[config.mk]
export PLATFORM = ihp-sg13g2
export DESIGN_NAME = s_axi_read
export DESIGN_NICKNAME = d
export VERILOG_FILES = /design/src/rtl/s_axi_read_pkg.sv /design/src/rtl/s_axi_read_mux.sv /design/src/rtl/s_axi_read.sv
export SDC_FILE = /design/constraint.sdc
export NUM_CORES = 1
export LEC_CHECK = 0
export ABC_AREA = 0
export BUFFER_PORTS_ARGS = -buffer_cell sg13g2_buf_4
export CORE_MARGIN = 25
export CORE_UTILIZATION = 50
export CTS_BUF_LIST = sg13g2_buf_4
export DETAILED_ROUTE_END_ITERATION = 12
export MAX_ROUTING_LAYER = Metal4
export PLACE_DENSITY_LB_ADDON = 0.05
export SLEW_MARGIN = 20
export SYNTH_ARGS = -nofsm -noshare
export SYNTH_HDL_FRONTEND = slang
export SYNTH_SLANG_ARGS = --single-unit
[constraint.sdc]
create_clock -name clk -period 1.92 [get_ports clk]
set_clock_uncertainty 0.2 [all_clocks]
set_input_delay 0.096 -clock clk [delete_from_list [all_inputs] [get_ports clk]]
set_output_delay 0.096 -clock clk [all_outputs]
set_load 0.01 [all_outputs]
[src/rtl/s_axi_read_pkg.sv]
// rtl/s_axi_read_pkg.sv - shared address map, response codes and FSM encodings for the AXI-Lite slaves
// Purpose: constants shared by s_axi_read and s_axi_write so both decode
//          the register file identically.
// Contents: bank select codes, bank0 register offsets, bank1 field offsets,
//           RRESP/BRESP codes, read FSM state type.
package s_axi_read_pkg;

  // ARADDR[15:14] selects the bank
  localparam logic [1:0] BANK_SEL_0 = 2'b00;
  localparam logic [1:0] BANK_SEL_1 = 2'b01;

  // bank0 register offsets, ARADDR[13:6]
  localparam logic [7:0] B0_CONTROL       = 8'h00;
  localparam logic [7:0] B0_STATUS        = 8'h01;
  localparam logic [7:0] B0_CUR_CNT       = 8'h02;
  localparam logic [7:0] B0_END_CNT       = 8'h03;
  localparam logic [7:0] B0_DMA_BASE_ADDR = 8'h04;
  localparam logic [7:0] B0_DFX_CTRL_ADDR = 8'h05;

  // bank1 slot field offsets, ARADDR[5:2]
  localparam logic [3:0] B1_SRC_ADDR         = 4'h0;
  localparam logic [3:0] B1_SRC_SIZE         = 4'h1;
  localparam logic [3:0] B1_DES_ADDR         = 4'h2;
  localparam logic [3:0] B1_DES_SIZE         = 4'h3;
  localparam logic [3:0] B1_STATUS           = 4'h4;
  localparam logic [3:0] B1_PROFILE          = 4'h5;
  localparam logic [3:0] B1_LD_MASK          = 4'h6;
  localparam logic [3:0] B1_ST_MASK          = 4'h7;
  localparam logic [3:0] B1_ST_INTR_MASK_ABS = 4'h8;

  // RRESP / BRESP
  localparam logic [1:0] RESP_OKAY   = 2'b00;
  localparam logic [1:0] RESP_SLVERR = 2'b10;

  typedef enum logic [1:0] {
    ST_IDLE  = 2'b00,
    ST_FETCH = 2'b01,
    ST_RESP  = 2'b10
  } rd_state_t;

endpackage

[src/rtl/s_axi_read_mux.sv]
// rtl/s_axi_read_mux.sv - combinational address decode and zero-extend of register file fields
// Purpose: select one bank0 register or bank1 slot field by address and
//          widen/narrow it to DATA_WIDTH; unmapped addresses give 0/SLVERR.
// Ports:   addr           latched read address
//          b0_*/b1_*      bank field values (bank1 already indexed by slot)
//          data, resp     selected value and response code
module s_axi_read_mux
  import s_axi_read_pkg::*;
#(
  parameter int GLOB_ADDR_WIDTH      = 32,
  parameter int ADDR_WIDTH           = 16,
  parameter int DATA_WIDTH           = 32,
  parameter int BANK1_SRC_ADDR_WIDTH = 32,
  parameter int BANK1_SRC_SIZE_WIDTH = 26,
  parameter int BANK1_DST_ADDR_WIDTH = 32,
  parameter int BANK1_DST_SIZE_WIDTH = 26,
  parameter int BANK1_STATUS_WIDTH   = 2,
  parameter int BANK1_PROFILE_WIDTH  = 32,
  parameter int BANK1_LD_MSK_WIDTH   = 8,
  parameter int BANK1_ST_MSK_WIDTH   = 8,
  parameter int BANK0_CONTROL_WIDTH  = 4,
  parameter int BANK0_STATUS_WIDTH   = 4,
  parameter int BANK0_CNT_WIDTH      = 3
) (
  input  logic [ADDR_WIDTH-1:0]           addr,
  input  logic [BANK0_CONTROL_WIDTH-1:0]  b0_control,
  input  logic [BANK0_STATUS_WIDTH-1:0]   b0_status,
  input  logic [BANK0_CNT_WIDTH-1:0]      b0_cur_cnt,
  input  logic [BANK0_CNT_WIDTH-1:0]      b0_end_cnt,
  input  logic [GLOB_ADDR_WIDTH-1:0]      b0_dma_base_addr,
  input  logic [GLOB_ADDR_WIDTH-1:0]      b0_dfx_ctrl_addr,
  input  logic [BANK1_SRC_ADDR_WIDTH-1:0] b1_src_addr,
  input  logic [BANK1_SRC_SIZE_WIDTH-1:0] b1_src_size,
  input  logic [BANK1_DST_ADDR_WIDTH-1:0] b1_des_addr,
  input  logic [BANK1_DST_SIZE_WIDTH-1:0] b1_des_size,
  input  logic [BANK1_STATUS_WIDTH-1:0]   b1_status,
  input  logic [BANK1_PROFILE_WIDTH-1:0]  b1_profile,
  input  logic [BANK1_LD_MSK_WIDTH-1:0]   b1_ld_mask,
  input  logic [BANK1_ST_MSK_WIDTH-1:0]   b1_st_mask,
  input  logic [BANK1_ST_MSK_WIDTH-1:0]   b1_st_intr_mask_abs,
  output logic [DATA_WIDTH-1:0]           data,
  output logic [1:0]                      resp
);

  // byte-lane bits carry no register selection
  logic unused_addr_bits;
  assign unused_addr_bits = ^addr[1:0];

  // size casts zero-extend narrow fields and keep the LSBs of wide ones
  always_comb begin
    data = '0;
    resp = RESP_SLVERR;
    case (addr[15:14])
      BANK_SEL_0: begin
        resp = RESP_OKAY;
        case (addr[13:6])
          B0_CONTROL:       data = DATA_WIDTH'(b0_control);
          B0_STATUS:        data = DATA_WIDTH'(b0_status);
          B0_CUR_CNT:       data = DATA_WIDTH'(b0_cur_cnt);
          B0_END_CNT:       data = DATA_WIDTH'(b0_end_cnt);
          B0_DMA_BASE_ADDR: data = DATA_WIDTH'(b0_dma_base_addr);
          B0_DFX_CTRL_ADDR: data = DATA_WIDTH'(b0_dfx_ctrl_addr);
          default:          resp = RESP_SLVERR;
        endcase
      end
      BANK_SEL_1: begin
        resp = RESP_OKAY;
        case (addr[5:2])
          B1_SRC_ADDR:         data = DATA_WIDTH'(b1_src_addr);
          B1_SRC_SIZE:         data = DATA_WIDTH'(b1_src_size);
          B1_DES_ADDR:         data = DATA_WIDTH'(b1_des_addr);
          B1_DES_SIZE:         data = DATA_WIDTH'(b1_des_size);
          B1_STATUS:           data = DATA_WIDTH'(b1_status);
          B1_PROFILE:          data = DATA_WIDTH'(b1_profile);
          B1_LD_MASK:          data = DATA_WIDTH'(b1_ld_mask);
          B1_ST_MASK:          data = DATA_WIDTH'(b1_st_mask);
          B1_ST_INTR_MASK_ABS: data = DATA_WIDTH'(b1_st_intr_mask_abs);
          default:             resp = RESP_SLVERR;
        endcase
      end
      default: begin
        data = '0;
        resp = RESP_SLVERR;
      end
    endcase
  end

endmodule

[src/rtl/s_axi_read.sv]
// rtl/s_axi_read.sv - AXI-Lite read slave for the DFX sequencer register file
// Purpose: accept one AR at a time, latch the address, give bank1 a cycle to
//          settle on the slot index, register the decoded value and return it on R.
// Ports:   clk, reset (async, active-high)
//          S_AXI_AR*  read address channel;  S_AXI_R*  read data channel
//          ext_bank1_rd_index  slot row driven to bank1 from the latched address
//          ext_bank1_rd_*      bank1 fields of the indexed row
//          ext_bank0_rd_*      bank0 registers
module s_axi_read
  import s_axi_read_pkg::*;
#(
  parameter int GLOB_ADDR_WIDTH      = 32,
  parameter int ADDR_WIDTH           = 16,
  parameter int DATA_WIDTH           = 32,
  parameter int BANK1_INDEX_WIDTH    = 3,
  parameter int BANK1_SRC_ADDR_WIDTH = 32,
  parameter int BANK1_SRC_SIZE_WIDTH = 26,
  parameter int BANK1_DST_ADDR_WIDTH = 32,
  parameter int BANK1_DST_SIZE_WIDTH = 26,
  parameter int BANK1_STATUS_WIDTH   = 2,
  parameter int BANK1_PROFILE_WIDTH  = 32,
  parameter int BANK1_LD_MSK_WIDTH   = 8,
  parameter int BANK1_ST_MSK_WIDTH   = 8,
  parameter int BANK0_CONTROL_WIDTH  = 4,
  parameter int BANK0_STATUS_WIDTH   = 4,
  parameter int BANK0_CNT_WIDTH      = BANK1_INDEX_WIDTH
) (
  input  logic                            clk,
  input  logic                            reset,
  input  logic [ADDR_WIDTH-1:0]           S_AXI_ARADDR,
  input  logic                            S_AXI_ARVALID,
  output logic                            S_AXI_ARREADY,
  output logic [DATA_WIDTH-1:0]           S_AXI_RDATA,
  output logic [1:0]                      S_AXI_RRESP,
  output logic                            S_AXI_RVALID,
  input  logic                            S_AXI_RREADY,
  output logic [BANK1_INDEX_WIDTH-1:0]    ext_bank1_rd_index,
  input  logic [BANK1_SRC_ADDR_WIDTH-1:0] ext_bank1_rd_src_addr,
  input  logic [BANK1_SRC_SIZE_WIDTH-1:0] ext_bank1_rd_src_size,
  input  logic [BANK1_DST_ADDR_WIDTH-1:0] ext_bank1_rd_des_addr,
  input  logic [BANK1_DST_SIZE_WIDTH-1:0] ext_bank1_rd_des_size,
  input  logic [BANK1_STATUS_WIDTH-1:0]   ext_bank1_rd_status,
  input  logic [BANK1_PROFILE_WIDTH-1:0]  ext_bank1_rd_profile,
  input  logic [BANK1_LD_MSK_WIDTH-1:0]   ext_bank1_rd_ld_mask,
  input  logic [BANK1_ST_MSK_WIDTH-1:0]   ext_bank1_rd_st_mask,
  input  logic [BANK1_ST_MSK_WIDTH-1:0]   ext_bank1_rd_st_intr_mask_abs,
  input  logic [BANK0_CONTROL_WIDTH-1:0]  ext_bank0_rd_control,
  input  logic [BANK0_STATUS_WIDTH-1:0]   ext_bank0_rd_status,
  input  logic [BANK0_CNT_WIDTH-1:0]      ext_bank0_rd_curCnt,
  input  logic [BANK0_CNT_WIDTH-1:0]      ext_bank0_rd_endCnt,
  input  logic [GLOB_ADDR_WIDTH-1:0]      ext_bank0_rd_dmaBaseAddr,
  input  logic [GLOB_ADDR_WIDTH-1:0]      ext_bank0_rd_dfxCtrlAddr
);

  rd_state_t               state, next_state;
  logic [ADDR_WIDTH-1:0]   read_addr;
  logic                    latch_addr;
  logic                    load_data;
  logic [DATA_WIDTH-1:0]   mux_data;
  logic [1:0]              mux_resp;

  always_ff @(posedge clk or posedge reset) begin
    if (reset) state <= ST_IDLE;
    else       state <= next_state;
  end

  always_comb begin
    next_state = state;
    latch_addr = 1'b0;
    load_data  = 1'b0;
    case (state)
      ST_IDLE: begin
        if (S_AXI_ARVALID) begin
          next_state = ST_FETCH;
          latch_addr = 1'b1;
        end
      end
      // bank1 sees the new index during this whole cycle before we sample it
      ST_FETCH: begin
        next_state = ST_RESP;
        load_data  = 1'b1;
      end
      ST_RESP: begin
        if (S_AXI_RREADY) next_state = ST_IDLE;
      end
      default: next_state = ST_IDLE;
    endcase
  end

  always_ff @(posedge clk or posedge reset) begin
    if (reset) begin
      read_addr   <= '0;
      S_AXI_RDATA <= '0;
      S_AXI_RRESP <= RESP_OKAY;
    end else begin
      if (latch_addr) read_addr <= S_AXI_ARADDR;
      // captured once; banks are not re-sampled while RESP is held
      if (load_data) begin
        S_AXI_RDATA <= mux_data;
        S_AXI_RRESP <= mux_resp;
      end
    end
  end

  assign S_AXI_ARREADY      = (state == ST_IDLE);
  assign S_AXI_RVALID       = (state == ST_RESP);
  // upper index bits within [13:6] are dropped, so slots alias
  assign ext_bank1_rd_index = read_addr[BANK1_INDEX_WIDTH+5:6];

  s_axi_read_mux #(
    .GLOB_ADDR_WIDTH      (GLOB_ADDR_WIDTH),
    .ADDR_WIDTH           (ADDR_WIDTH),
    .DATA_WIDTH           (DATA_WIDTH),
    .BANK1_SRC_ADDR_WIDTH (BANK1_SRC_ADDR_WIDTH),
    .BANK1_SRC_SIZE_WIDTH (BANK1_SRC_SIZE_WIDTH),
    .BANK1_DST_ADDR_WIDTH (BANK1_DST_ADDR_WIDTH),
    .BANK1_DST_SIZE_WIDTH (BANK1_DST_SIZE_WIDTH),
    .BANK1_STATUS_WIDTH   (BANK1_STATUS_WIDTH),
    .BANK1_PROFILE_WIDTH  (BANK1_PROFILE_WIDTH),
    .BANK1_LD_MSK_WIDTH   (BANK1_LD_MSK_WIDTH),
    .BANK1_ST_MSK_WIDTH   (BANK1_ST_MSK_WIDTH),
    .BANK0_CONTROL_WIDTH  (BANK0_CONTROL_WIDTH),
    .BANK0_STATUS_WIDTH   (BANK0_STATUS_WIDTH),
    .BANK0_CNT_WIDTH      (BANK0_CNT_WIDTH)
  ) u_mux (
    .addr                (read_addr),
    .b0_control          (ext_bank0_rd_control),
    .b0_status           (ext_bank0_rd_status),
    .b0_cur_cnt          (ext_bank0_rd_curCnt),
    .b0_end_cnt          (ext_bank0_rd_endCnt),
    .b0_dma_base_addr    (ext_bank0_rd_dmaBaseAddr),
    .b0_dfx_ctrl_addr    (ext_bank0_rd_dfxCtrlAddr),
    .b1_src_addr         (ext_bank1_rd_src_addr),
    .b1_src_size         (ext_bank1_rd_src_size),
    .b1_des_addr         (ext_bank1_rd_des_addr),
    .b1_des_size         (ext_bank1_rd_des_size),
    .b1_status           (ext_bank1_rd_status),
    .b1_profile          (ext_bank1_rd_profile),
    .b1_ld_mask          (ext_bank1_rd_ld_mask),
    .b1_st_mask          (ext_bank1_rd_st_mask),
    .b1_st_intr_mask_abs (ext_bank1_rd_st_intr_mask_abs),
    .data                (mux_data),
    .resp                (mux_resp)
  );

endmodule

# --- Yosys cells after proc, flatten, opt, wreduce, memory -nomap -nowiden ---
# Cells that the tools add are included.
word_totals:
  register_bits: 52
  input_bits: 272
  output_inout_bits: 39
  wordCells: 41
classes:
  eq_ne: 18
  mux: 12
  n_reduce_logical: 7
op_table:
  columns: ["op", "n"]
  rows:
  - ["32-bit case mux with 9 select lines", 1]
  - ["32-bit case mux with 6 select lines", 1]
  - ["32-bit case mux with 2 select lines", 1]
  - ["4-bit by 3-bit equality test with 1-bit output, second input constant", 4]
  - ["8-bit by 2-bit equality test with 1-bit output, second input constant", 2]
  - ["8-bit by 3-bit equality test with 1-bit output, second input constant", 2]
  - ["9-bit OR reduction", 1]
  - ["4-bit by 2-bit equality test with 1-bit output, second input constant", 2]
  - ["8-bit by 1-bit equality test with 1-bit output, second input constant", 1]
  - ["8-bit logical NOT", 1]
  - ["2-bit two-way mux", 4]
  - ["2-bit case mux with 3 select lines", 1]
  - ["6-bit OR reduction", 1]
  - ["2-bit by 1-bit equality test with 1-bit output, second input constant", 2]
  - ["4-bit by 1-bit equality test with 1-bit output, second input constant", 1]
  - ["4-bit equality test, second input constant", 1]
  - ["2-bit logical NOT", 2]
  - ["4-bit logical NOT", 1]
  - ["2-bit case mux with 2 select lines", 1]
  - ["1-bit two-way mux", 3]
  - ["2-bit equality test, second input constant", 1]
  - ["2-bit by 1-bit != test with 1-bit output, second input constant", 1]
  - ["2-bit != test, second input constant", 1]
  - ["2-bit AND reduction", 1]

# --- Longest topological paths before layout ---
# Gate-level depths: netlist of the first run.
logic_depth:
  word_depth: 4
  ltp_mapped: 8
  depth_no_buf: 5

# --- Modules after synthesis ---
# From an unflattened synthesis of the first run, not the netlist that was laid out.
hier_totals:
  cells_unflattened: 509
  area_unflattened_um2: 8088.7
by_module_without_submodules:
  columns: ["mod", "n_inst", "cells_each", "area_per_inst_um2"]
  rows:
  - ["s_axi_read_mux", 1, 390, 4367.3]
  - ["s_axi_read", 1, 119, 3721.3]

# --- Worst setup path before layout of the first run ---
# OpenSTA, ideal clock, no wires.
synth_timing:
  path_kind: "flip-flop to flip-flop"
  start: "register read_addr[10]"
  end: "register S_AXI_RDATA[27]"
  setup_ns: 0.123
  t_arrival_ns: 0.973
  path_slack_ns: 0.624
  path_stages_with_launch: 8
  n_path_buf: 2
  synth_period_minus_slack_ns: 1.296
  path_cell_list: "dfrbpq_1 -> or4_1 -> nor4_2 -> buf_8 -> nor2b_2 -> buf_8 -> a22oi_1 -> a21oi_1"
synth_between:
  elab_chain_cells: 3
synth_lines:
  columns: ["item", "line", "rtl"]
  rows:
  - ["from (decl)", "s_axi_read.sv:56", "logic [ADDR_WIDTH-1:0] read_addr;"]
  - ["from (signal assigned)", "s_axi_read.sv:92", "read_addr <= '0;"]
  - ["from (signal assigned)", "s_axi_read.sv:96", "if (latch_addr) read_addr <= S_AXI_ARADDR;"]
  - ["8-bit by 3-bit equality test with 1-bit output (tied with other cells)", "s_axi_read_mux.sv:56", "case (addr[13:6])"]
  - ["32-bit case mux with 6 select lines *", "s_axi_read_mux.sv:56", null]
  - ["32-bit case mux with 2 select lines *", "s_axi_read_mux.sv:53", "case (addr[15:14])"]
  - ["to (signal assigned)", "s_axi_read.sv:99", "S_AXI_RDATA <= mux_data;"]
  - ["to (decl)", "s_axi_read.sv:33", "output logic [DATA_WIDTH-1:0] S_AXI_RDATA,"]
# Every way passes the cells marked *; elsewhere a longest branch is shown, timed or not.
# A chain may end at the register's enable or synchronous reset.

# --- Worst setup path in the final report of the first run ---
layout_timing:
  start: "register read_addr[6]"
  end: "register S_AXI_RDATA[9]"
# The elaborated chain is that of the path after synthesis.

==> results by group, run 1 <==
Outcome
  • Status: completed

Layout
  • Commonest non-fill, non-tap cell in the layout: buf_4
  • Most frequent cells in the layout: buf_4, mux2_1, nand3_1, buf_1
  • Layout Area Growth over Synthesis: 66.4%
  • Layout Nets: 1154
  • Design area: 12900 µm²
  • Antenna Diode Count: 0
  • Share of cells above drive strength 1: 36.9%
  • Filler instances: 525

Place
  • Gpl congestion: 0.780
  • Placed Area: 12200 µm²
  • # port buffers: 307
  • Dpl ws: 0.321 ns
  • Detailed Place HPWL: 27600 µm

Floorplanning
  • Initial Utilization: 51.6%
  • Chip height: 174 µm
  • Rows: 32
  • Die area: 30400 µm²
  • Number of tapcells: 0
  • IO Count: 311
  • CORE AREA: 15000 µm²
  • Die width: 174 µm

Global routing
  • Remaining global-route overflow: 0
  • Vias in the first global route: 5798
  • Antenna violations before repair: 0
  • Largest net degree at the start of global routing: 9
  • Gr usage total: 19.2%
  • First-pass GRT wire length: 46400 µm

Routing
  • First-pass DRT Iterations: 4
  • Antenna Nets Post-Route: 0
  • Initial DRC count: 482
  • Drt via density: 6.22
  • Vias: 5520
  • Drt drc: 0
  • Wire length per cell: 36.3 µm
  • Final WL: 32200 µm

Synthesis
  • Post-synthesis cell type count: 32
  • Synthesized area per cell: 15.0 µm²
  • Prevailing post-synth register cell: dfrbpq_1
  • Net Count, Synth: 788
  • Synth Register Bits: 49
  • Post-Syn Area: 7740 µm²
  • Yosys warns: 1
  • Cells after synthesis: 516
  • Sequential element share of the synthesized area: 31.0%

Min path
  • WHS Endpoint: S_AXI_RDATA[27]$_DFFE_PP0P_
  • Worst hold path cell count: 5
  • Hold crit path type: in -> reg
  • Hold Startpoint: ext_bank1_rd_des_addr[27]

Clocking
  • Num CTS Buffers: 9
  • Hold-fix buffers, CTS: 30
  • Max Buffers Root-to-Sink: 2
  • Worst-Skew Late Latency: 0.23 ns
  • Post CTS Setup Buffer Count: 0
  • Post_cts resized: 0
  • H-tree depth: 3
  • TritonCTS clock tree: done
  • Sink Count: 49
  • Root Driver: buf_4
  • Clock transition at the registers of the reported paths: 0.05 ns

Critical path
  • Crit start category: flip-flop
  • Worst R2R End: S_AXI_RDATA[9]$_DFFE_PP0P_
  • Nature of the critical path endpoint: flip-flop
  • Setup Crit Path Kind: reg -> reg
  • Reg2reg path depth: 6
  • Crit path cell chain: buf_1 -> buf_1 -> mux2_1 -> dlygate4sd3_1 -> nand3_1 -> nand3_1
  • Internal reg-to-reg setup slack: 0.08 ns
  • Critical Path RT: 1.82 ns
  • Critical-path maximum fanout: 8
  • CP max-delay cell: dlygate4sd3_1
  • Worst R2R Start: read_addr[6]$_DFFE_PP0P_
  • Crit path DAT: 1.74 ns
  • CP max stage delay: 0.39 ns

STA
  • Max Slew Vio Count: 0
  • Final setup margin: 0.0783 ns
  • Setup tns final: 0 ns
  • Final min period: 1.84 ns
  • Fin crit share: 95.9%
  • Max-fanout violation count: 0
  • RSZ-0062 raised after global routing: no
  • Final Setup Violations: 0
  • FMAX: 543 MHz
  • Measured slew at the worst slew-check pin: 0.349 ns
  • Relative slew slack: 86.1%
  • Hold Vio Cnt, Final: 0

Job
  • Max Cap Viol: 0

Pwr
  • VDD IR max: 10400 µV
  • P per Cell Area: 490 nW/µm²
  • LEAKAGE: 0.274 µW
  • Tot Pwr: 6310 µW
==> stage by stage <==
step	hold WS [ns]	util, %	std cells
final	0.000803	85.9	887
after global routing	0.00224	85.9	887
after CTS	0.00380	85.9	887
after floorplan	0.0240	-	516
after global placement	0.0750	81.5	841
after detailed placement	0.0806	81.5	841
==> cell families after synthesis <==
family | after synthesis | share of synthesized area [%]
other | 1 | 0.0938
AOI/OAI and AO/OA | 106 | 14.1
buffers and inverters | 63 | 7.53
and+or+nand+nor | 196 | 22.6
DFF | 49 | 31.0
muxes | 101 | 24.7
==> worst max-delay path, delay by kind of cell (launching register included) <==
family                 cells  cell delay (ns)
DFF                        1             0.30
muxes                      1             0.22
buffers and inverters      3             0.82
and+or+nand+nor            2             0.15
==> final cells by class <==
cell class	count	area, µm²	share of cell area (%)
Clock buffer	9	131	1.01
Sequential cell	49	2400	18.6
Multi-Input combinational cell	403	4750	36.9
Clock inverter	7	38.1	0.296
Tie cell	1	7.26	0.0564
Inverter	7	38.1	0.296
Timing Repair Buffer	411	5510	42.8
==> per-layer routing <==
metal	routed length [µm]	share of wire, %	up-vias	global-route usage (%)
Metal1	-	-	2664	-
Metal2	16600	52	2607	35.2
Metal3	13500	42	249	20.7
Metal4	2070	6.4	0	1.19
Metal5	0	0	-	-
==> state kept, by name, summed over array words and instances, names as in the netlist <==
| name | flops |
|---|---|
| state | 2 |
| S_AXI_RRESP | 1 |
| S_AXI_RDATA | 32 |
| read_addr | 14 |
==> report_power, final <==
| group | switching, µW | internal (µW) |
|---|---|---|
| combinational | 1770 | 1910 |
| clock | 246 | 184 |
| sequential | 245 | 1960 |
==> worst max-delay path by stage <==
stage                              from                          end  slack, ns  cells past startpoint
2_1_floorplan                     reset   S_AXI_RDATA[0]$_DFFE_PP0P_       0.56                      1
3_3_place_gp   read_addr[2]$_DFFE_PP0P_   S_AXI_RDATA[8]$_DFFE_PP0P_       0.38                      7
3_5_place_dp   read_addr[5]$_DFFE_PP0P_  S_AXI_RDATA[13]$_DFFE_PP0P_       0.32                      7
4_1_cts        read_addr[6]$_DFFE_PP0P_  S_AXI_RDATA[17]$_DFFE_PP0P_       0.14                      6
5_1_grt        read_addr[6]$_DFFE_PP0P_  S_AXI_RDATA[23]$_DFFE_PP0P_     0.0009                      6
6_report       read_addr[6]$_DFFE_PP0P_   S_AXI_RDATA[9]$_DFFE_PP0P_       0.08                      6
==> synth_stat cells, types with 7 or more instances <==
cell      count  area (µm²)
inv_1         7        38.1
o21ai_1      39         354
nand2b_1      8        72.6
dfrbpq_1     49        2400
nor2_1       17         123
mux2_1       97        1760
buf_1        20         145
a21oi_1      14         127
buf_4         8         116
nand3_1      73         662
nor2b_1      14         127
nand2_1      49         356
buf_2        26         236
a22oi_1      42         456
No activity file was read; power rests on OpenSTA's default activity.
==> run 2: changes to the inputs <==
Settings changed: ABC_AREA 0 to 1.
==> run 2 against run 1 <==
Combinational power shrank 26%. Critical endpoint is now S_AXI_RDATA[4]$_DFFE_PP0P_. Sequential power up 7%. Non-clock buffer count up 46. Wire length is 17% higher. Area after synthesis increased by 0.68%. Register-to-register slack better by 0.02 ns. Largest power group unchanged. Design area increased by 5.7%.
==> results by group, run 2 <==
Global routing
  • Antenna violations before repair: 0 (unchanged)
  • Gr usage total: 22.1% (was 19.2%)
  • First-pass GRT wire length: 53500 µm (was 46400 µm)
  • Largest net degree at the start of global routing: 9 (unchanged)
  • Vias in the first global route: 6221 (was 5798)
  • Remaining global-route overflow: 0 (unchanged)

Pwr
  • VDD IR max: 8750 µV (was 10400 µV)
  • Tot Pwr: 5510 µW (was 6310 µW)
  • LEAKAGE: 0.263 µW (was 0.274 µW)
  • P per Cell Area: 405 nW/µm² (was 490 nW/µm²)

Layout
  • Design area: 13600 µm² (was 12900 µm²)
  • Largest register FFs: 32 (unchanged)
  • Layout Nets: 1346 (was 1154)
  • Layout Area Growth over Synthesis: 74.6% (was 66.4%)
  • Most frequent cells in the layout: buf_4, nand2_1, inv_1, dlygate4sd3_1, buf_1 (was buf_4, mux2_1, nand3_1, buf_1)
  • Antenna Diode Count: 0 (unchanged)
  • Largest register by flop count: S_AXI_RDATA (unchanged)
  • Biggest regs: S_AXI_RDATA (32), read_addr (14), state (2) (unchanged)
  • Share of cells above drive strength 1: 34.0% (was 36.9%)
  • Commonest non-fill, non-tap cell in the layout: buf_4 (unchanged)

Floorplanning
  • IO Count: 311 (unchanged)
  • Initial Utilization: 51.8% (was 51.6%)
  • Number of tapcells: 0 (unchanged)
  • Die area: 30600 µm² (was 30400 µm²)
  • CORE AREA: 15000 µm² (about the same)
  • Die width: 175 µm (was 174 µm)
  • Chip height: 175 µm (was 174 µm)
  • Rows: 32 (unchanged)

STA
  • FMAX: 548 MHz (was 543 MHz)
  • Fin crit share: 95.1% (was 95.9%)
  • Final Setup Violations: 0 (unchanged)
  • Max-fanout violation count: 0 (unchanged)
  • Hold Vio Cnt, Final: 0 (unchanged)
  • Final min period: 1.83 ns (was 1.84 ns)
  • Relative slew slack: 85.7% (was 86.1%)
  • Measured slew at the worst slew-check pin: 0.358 ns (was 0.349 ns)
  • Max Slew Vio Count: 0 (unchanged)

Critical path
  • Crit path DAT: 1.74 ns (about the same)
  • Reg2reg path depth: 9 (was 6)
  • Critical Path RT: 1.84 ns (was 1.82 ns)
  • Crit start category: flip-flop (unchanged)
  • Crit path cell chain: nor2_2 -> nand3_1 -> nor2_2 -> buf_2 -> nand2_1 -> o21ai_1 -> dlygate4sd3_1 -> a21oi_1 -> a21oi_1 (was buf_1 -> buf_1 -> mux2_1 -> dlygate4sd3_1 -> nand3_1 -> nand3_1)
  • Critical-path maximum fanout: 5 (was 8)
  • Setup Crit Path Kind: reg -> reg (unchanged)
  • CP max-delay cell: dlygate4sd3_1 (unchanged)
  • CP max stage delay: 0.39 ns (about the same)
  • Nature of the critical path endpoint: flip-flop (unchanged)

Clocking
  • H-tree depth: 3 (unchanged)
  • Sink Count: 49 (unchanged)
  • Max Buffers Root-to-Sink: 2 (unchanged)
  • TritonCTS clock tree: done (unchanged)
  • Root Driver: buf_4 (unchanged)
  • Worst-Skew Late Latency: 0.24 ns (was 0.23 ns)
  • Num CTS Buffers: 9 (unchanged)
  • Clock transition at the registers of the reported paths: 0.05 ns (about the same)

Place
  • # port buffers: 307 (unchanged)
  • Detailed Place HPWL: 27400 µm (was 27600 µm)
  • Gpl congestion: 0.812 (was 0.780)
  • Placed Area: 12100 µm² (was 12200 µm²)

Synthesis
  • Post-Syn Area: 7790 µm² (was 7740 µm²)
  • Largest cells by area after synthesis: dfrbpq_1, nand2_1, a22oi_1 (was dfrbpq_1, mux2_1, nand3_1)
  • Post-synthesis cell type count: 30 (was 32)
  • Post-synth top area share: 30.8% (was 31.0%)
  • Synth Register Bits: 49 (unchanged)
  • Prevailing post-synth register cell: dfrbpq_1 (unchanged)
  • Synthesized area per cell: 12.1 µm² (was 15.0 µm²)
  • Synth cell count leaders: nand2_1, inv_1, a22oi_1 (was mux2_1, nand3_1, dfrbpq_1, nand2_1, a22oi_1)
  • Most frequent cell after synthesis: nand2_1 (was mux2_1)
  • Cells after synthesis: 644 (was 516)
  • Sequential element share of the synthesized area: 30.8% (was 31.0%)
  • Yosys warns: 1 (unchanged)
  • Net Count, Synth: 916 (was 788)
  • Area leader, netlist: dfrbpq_1 (unchanged)

Min path
  • Hold crit path type: in -> reg (unchanged)
  • Worst hold path cell count: 5 (unchanged)

Routing
  • Vias: 6840 (was 5520)
  • Drt drc: 0 (unchanged)
  • Wire length per cell: 34.7 µm (was 36.3 µm)
  • Initial DRC count: 929 (was 482)
  • Final WL: 37500 µm (was 32200 µm)
  • First-pass DRT Iterations: 5 (was 4)
  • Drt via density: 6.34 (was 6.22)
  • Antenna Nets Post-Route: 0 (unchanged)

Job
  • Max Cap Viol: 0 (unchanged)

Outcome
  • Status: completed (unchanged)
[run 2: cell count changes in the layout (fill, tap and decap cells not counted), moves of 7 or more]
cell | before | now
mux2_1 | 97 | 5
nor2_2 | 1 | 11
nand3_1 | 73 | 50
nand2_2 | 0 | 25
a21oi_1 | 14 | 49
inv_1 | 14 | 86
nor2_1 | 17 | 42
nor2b_1 | 14 | 44
a22oi_1 | 42 | 60
nor3_1 | 4 | 17
o21ai_1 | 39 | 32
nand2_1 | 49 | 120
dlygate4sd3_1 | 30 | 79
[run 2: area by class of cell]
class,count,area [µm²]
multi-input cells,471,4230
repair buffers,457,6300
fillers,427,1440
inverters,85,488
tie cells,1,7.26
clock buffers,9,131
clock inverters,7,38.1
flip-flops and latches,49,2400
[run 2: path summary, 6_finish.rpt]
check                                           start                          end  slack, ns
min reg2reg                S_AXI_RDATA[5]$_DFFE_PP0P_   S_AXI_RDATA[5]$_DFFE_PP0P_       0.10
max reg2reg                 read_addr[11]$_DFFE_PP0P_   S_AXI_RDATA[4]$_DFFE_PP0P_       0.09
min                         ext_bank1_rd_des_size[21]  S_AXI_RDATA[21]$_DFFE_PP0P_      0.006
min in group asynchronous                       reset     read_addr[3]$_DFFE_PP0P_       0.44
max in group asynchronous                       reset  S_AXI_RDATA[31]$_DFFE_PP0P_       0.50
max                         read_addr[11]$_DFFE_PP0P_   S_AXI_RDATA[4]$_DFFE_PP0P_       0.09
[run 2: where the power goes]
part           internal [µW]  switching [µW]
sequential              2070             272
clock                    184             260
combinational           1270            1450
total                   3530            1980
[run 2: stage by stage]
step                      util [%]  setup TNS [ns]  hold slack, ns  worst slack, ns  std cells
after floorplan                  -               0         -0.0226            0.559        644
after CTS                     90.1               0         0.00106           0.0595       1073
after detailed placement      80.5               0          0.0548            0.272        979
after global placement        80.5               0          0.0515            0.318        979
after global routing          90.4         -0.0316         0.00423          -0.0184       1079
final                         90.4               0         0.00583           0.0941       1079
[run 2: metal layers]
metal   routed length (µm)  global-route usage, %
Metal4                4630                   2.12
Metal3               13800                   20.2
Metal2               19000                   44.7
Metal5                   0                      -
[run 2: what timing repair did]
action,CTS,global route
endpoints found under the hold margin,43,1
endpoints found under the setup margin,0,4
setup buffers,0,5
hold buffers,78,1
gates resized for setup,0,3
[run 2: cell families after synthesis]
family,count (synthesis),share of synthesized area (%)
compound gates,143,18.1
buf+inv,123,14.7
flops,49,30.8
mux,6,1.42
other cells,1,0.0932
simple gates,322,34.8
[run 2: critical path: cells and delay by family (launching register included)]
kind	cells	cell delay (ns)
buffers and inverters	2	0.53
flip-flops	1	0.20
AND/OR/NAND/NOR	4	0.57
AO/OA/AOI/OAI	3	0.21
==> run 3: changes to the inputs <==
Settings changed: CELL_PAD_IN_SITES_DETAIL_PLACEMENT set to 1, CELL_PAD_IN_SITES_GLOBAL_PLACEMENT set to 1, CORE_UTILIZATION 50 to 35.
==> run 3 against run 2 <==
Final cell count decreased by 2.8%. Clock-buffer cell count unchanged. Combinational power decreased by 4%. Hold slack got worse by 0.013 ns. Sequential power decreased by 2%. Sequential share of layout area increased by 0.62 points. The flow now finishes with violations (negative hold slack). Critical endpoint is now S_AXI_RDATA[6]$_DFFE_PP0P_.
==> results by group, run 3 (synthesis gave the netlist of run 2 again) <==
STA
  • FMAX: 561 MHz (was 548 MHz)
  • Max Slew Vio Count: 0 (unchanged)
  • Final setup margin: 0.137 ns (was 0.0941 ns)
  • Hold Vio Cnt, Final: 1 (was 0)
  • Max-fanout violation count: 0 (unchanged)
  • RSZ-0062 raised after global routing: no
  • Measured slew at the worst slew-check pin: 0.399 ns (was 0.358 ns)
  • Relative slew slack: 84.1% (was 85.7%)
  • Setup tns final: 0 ns (unchanged)
  • Fin crit share: 92.8% (was 95.1%)
  • Hold slack: -0.00683 ns (was 0.00583 ns)
  • Final min period: 1.78 ns (was 1.83 ns)
  • Final Setup Violations: 0 (unchanged)

Job
  • Max Cap Viol: 0 (unchanged)

Outcome
  • Status: finished, violations left (was completed)
  • Failing checks: negative hold slack

Layout
  • Biggest regs: S_AXI_RDATA (32), read_addr (14), state (2) (unchanged)
  • Largest register by flop count: S_AXI_RDATA (unchanged)
  • Antenna Diode Count: 0 (unchanged)
  • Most frequent cells in the layout: buf_4, nand2_1, inv_1, a22oi_1, buf_1 (was buf_4, nand2_1, inv_1, dlygate4sd3_1, buf_1)
  • Share of cells above drive strength 1: 35.5% (was 34.0%)
  • Layout Nets: 1316 (was 1346)
  • Largest register FFs: 32 (unchanged)
  • Commonest non-fill, non-tap cell in the layout: buf_4 (unchanged)
  • Post-route insts no fill: 1049 (was 1079)
  • Layout Area Growth over Synthesis: 68.6% (was 74.6%)

Critical path
  • Internal reg-to-reg setup slack: 0.14 ns (was 0.09 ns)
  • Crit path DAT: 1.70 ns (was 1.74 ns)
  • Worst R2R Start: read_addr[10]$_DFFE_PP0P_ (was read_addr[11]$_DFFE_PP0P_)
  • Critical-path maximum fanout: 7 (was 5)
  • Setup Crit Path Kind: reg -> reg (unchanged)
  • Critical Path RT: 1.83 ns (was 1.84 ns)
  • CP Launch Point: read_addr[10]$_DFFE_PP0P_ (was read_addr[11]$_DFFE_PP0P_)
  • Crit start category: flip-flop (unchanged)
  • Nature of the critical path endpoint: flip-flop (unchanged)

Floorplanning
  • Chip height: 199 µm (was 175 µm)
  • IO Count: 311 (unchanged)
  • Number of tapcells: 0 (unchanged)
  • Die area: 39700 µm² (was 30600 µm²)
  • CORE AREA: 21900 µm² (was 15000 µm²)
  • Initial Utilization: 35.6% (was 51.8%)
  • Rows: 39 (was 32)
  • Die width: 199 µm (was 175 µm)

Place
  • Gpl congestion: 0.798 (was 0.812)
  • # port buffers: 307 (unchanged)
  • Cells after DPL: 974 (was 979)
  • Dpl ws: 0.0610 ns (was 0.272 ns)
  • Detailed Place HPWL: 29900 µm (was 27400 µm)

Clocking
  • Root Driver: buf_4 (unchanged)
  • Sink Count: 49 (unchanged)
  • TritonCTS clock tree: done (unchanged)
  • Worst-Skew Late Latency: 0.23 ns (was 0.24 ns)
  • H-tree depth: 3 (unchanged)
  • Clock transition at the registers of the reported paths: 0.05 ns (about the same)
  • Num CTS Buffers: 9 (unchanged)
  • Max Buffers Root-to-Sink: 2 (unchanged)

Routing
  • First-pass DRT Iterations: 4 (was 5)
  • Vias: 5769 (was 6840)
  • Antenna Nets Post-Route: 0 (unchanged)
  • Drt via density: 5.50 (was 6.34)
  • Final WL: 35400 µm (was 37500 µm)
  • Initial DRC count: 329 (was 929)
  • Wire length per cell: 33.8 µm (was 34.7 µm)
  • Drt drc: 0 (unchanged)

Pwr
  • LEAKAGE: 0.553 µW (was 0.263 µW)
  • Sw Share: 34.5% (was 35.9%)
  • VDD IR max: 8190 µV (was 8750 µV)
  • P per Cell Area: 408 nW/µm² (was 405 nW/µm²)
  • Combinational power share: 48.9% (was 49.4%)
  • Switch Pwr: 1850 µW (was 1980 µW)
  • Int Power: 3500 µW (was 3530 µW)
  • Sequential Power Share: 42.9% (was 42.6%)
  • Clock power share: 8.2% (was 8.1%)
  • Tot Pwr: 5350 µW (was 5510 µW)

Global routing
  • Gr usage total: 16.1% (was 22.1%)
  • Remaining global-route overflow: 0 (unchanged)
  • Antenna violations before repair: 0 (unchanged)
  • Largest net degree at the start of global routing: 9 (unchanged)
  • Vias in the first global route: 6108 (was 6221)
  • First-pass GRT wire length: 50300 µm (was 53500 µm)

Min path
  • Hold crit path type: in -> reg (unchanged)
  • Hold Startpoint: ext_bank1_rd_des_addr[19] (was ext_bank1_rd_des_size[21])
## run 3: layer usage
metal	wire, µm	global-route usage, %	vias up
Metal2	20400	31.9	2704
Metal5	0	-	-
Metal1	-	-	2953
Metal3	14200	16.2	112
Metal4	812	0.124	0
## run 3: layout make-up
type                            instances  area (µm²)
Clock buffer                            9         131
Clock inverter                          7        38.1
Fill cell                            1573        8730
Inverter                               85         488
Multi-Input combinational cell        471        4240
Sequential cell                        49        2400
Tie cell                                1        7.26
Timing Repair Buffer                  427        5830
## run 3: power by group through the flow
stage	Sequential, µW	Combinational (µW)	Clock (µW)
2_1_floorplan	2320	1250	0
3_3_place_gp	2290	2440	0
3_5_place_dp	2310	2520	0
4_1_cts	2300	2620	445
5_1_grt	2340	2890	479
6_report	2300	2620	440
## run 3: repair_timing
action                     CTS  global route
setup buffers                0             7
hold buffers                52             0
gates resized for setup      0             2
setup endpoints to repair    0            11
hold endpoints to repair    35             0
## run 3: worst paths after layout
check,to,depth (start not counted)
max in group asynchronous,S_AXI_RDATA[11]$_DFFE_PP0P_,5
hold / removal,S_AXI_RDATA[19]$_DFFE_PP0P_,5
setup / recovery,S_AXI_RDATA[6]$_DFFE_PP0P_,9
setup reg to reg,S_AXI_RDATA[6]$_DFFE_PP0P_,9
hold reg to reg,S_AXI_RDATA[17]$_DFFE_PP0P_,2
min in group asynchronous,S_AXI_RDATA[21]$_DFFE_PP0P_,3
## run 3: critical path, cell delays in order, from the launching register on
cell           delay, ns
dfrbpq_1            0.20
nor2_2              0.08
nand2_1             0.09
nor2b_2             0.11
nand2_2             0.13
buf_1               0.19
o21ai_1             0.11
dlygate4sd3_1       0.39
a21oi_1             0.08
a21oi_1             0.08
## run 3: through the flow
step / hold WS [ns] / util, % / cell area [µm²]
floorplan: -0.0226 / - / 7790
global placement: 0.0520 / 55.1 / 12000
detailed placement: 0.0587 / 55.1 / 12000
CTS: 0.000458 / 59.8 / 13100
global route: 0.000349 / 60.1 / 13100
finish: -0.00683 / 60.1 / 13100
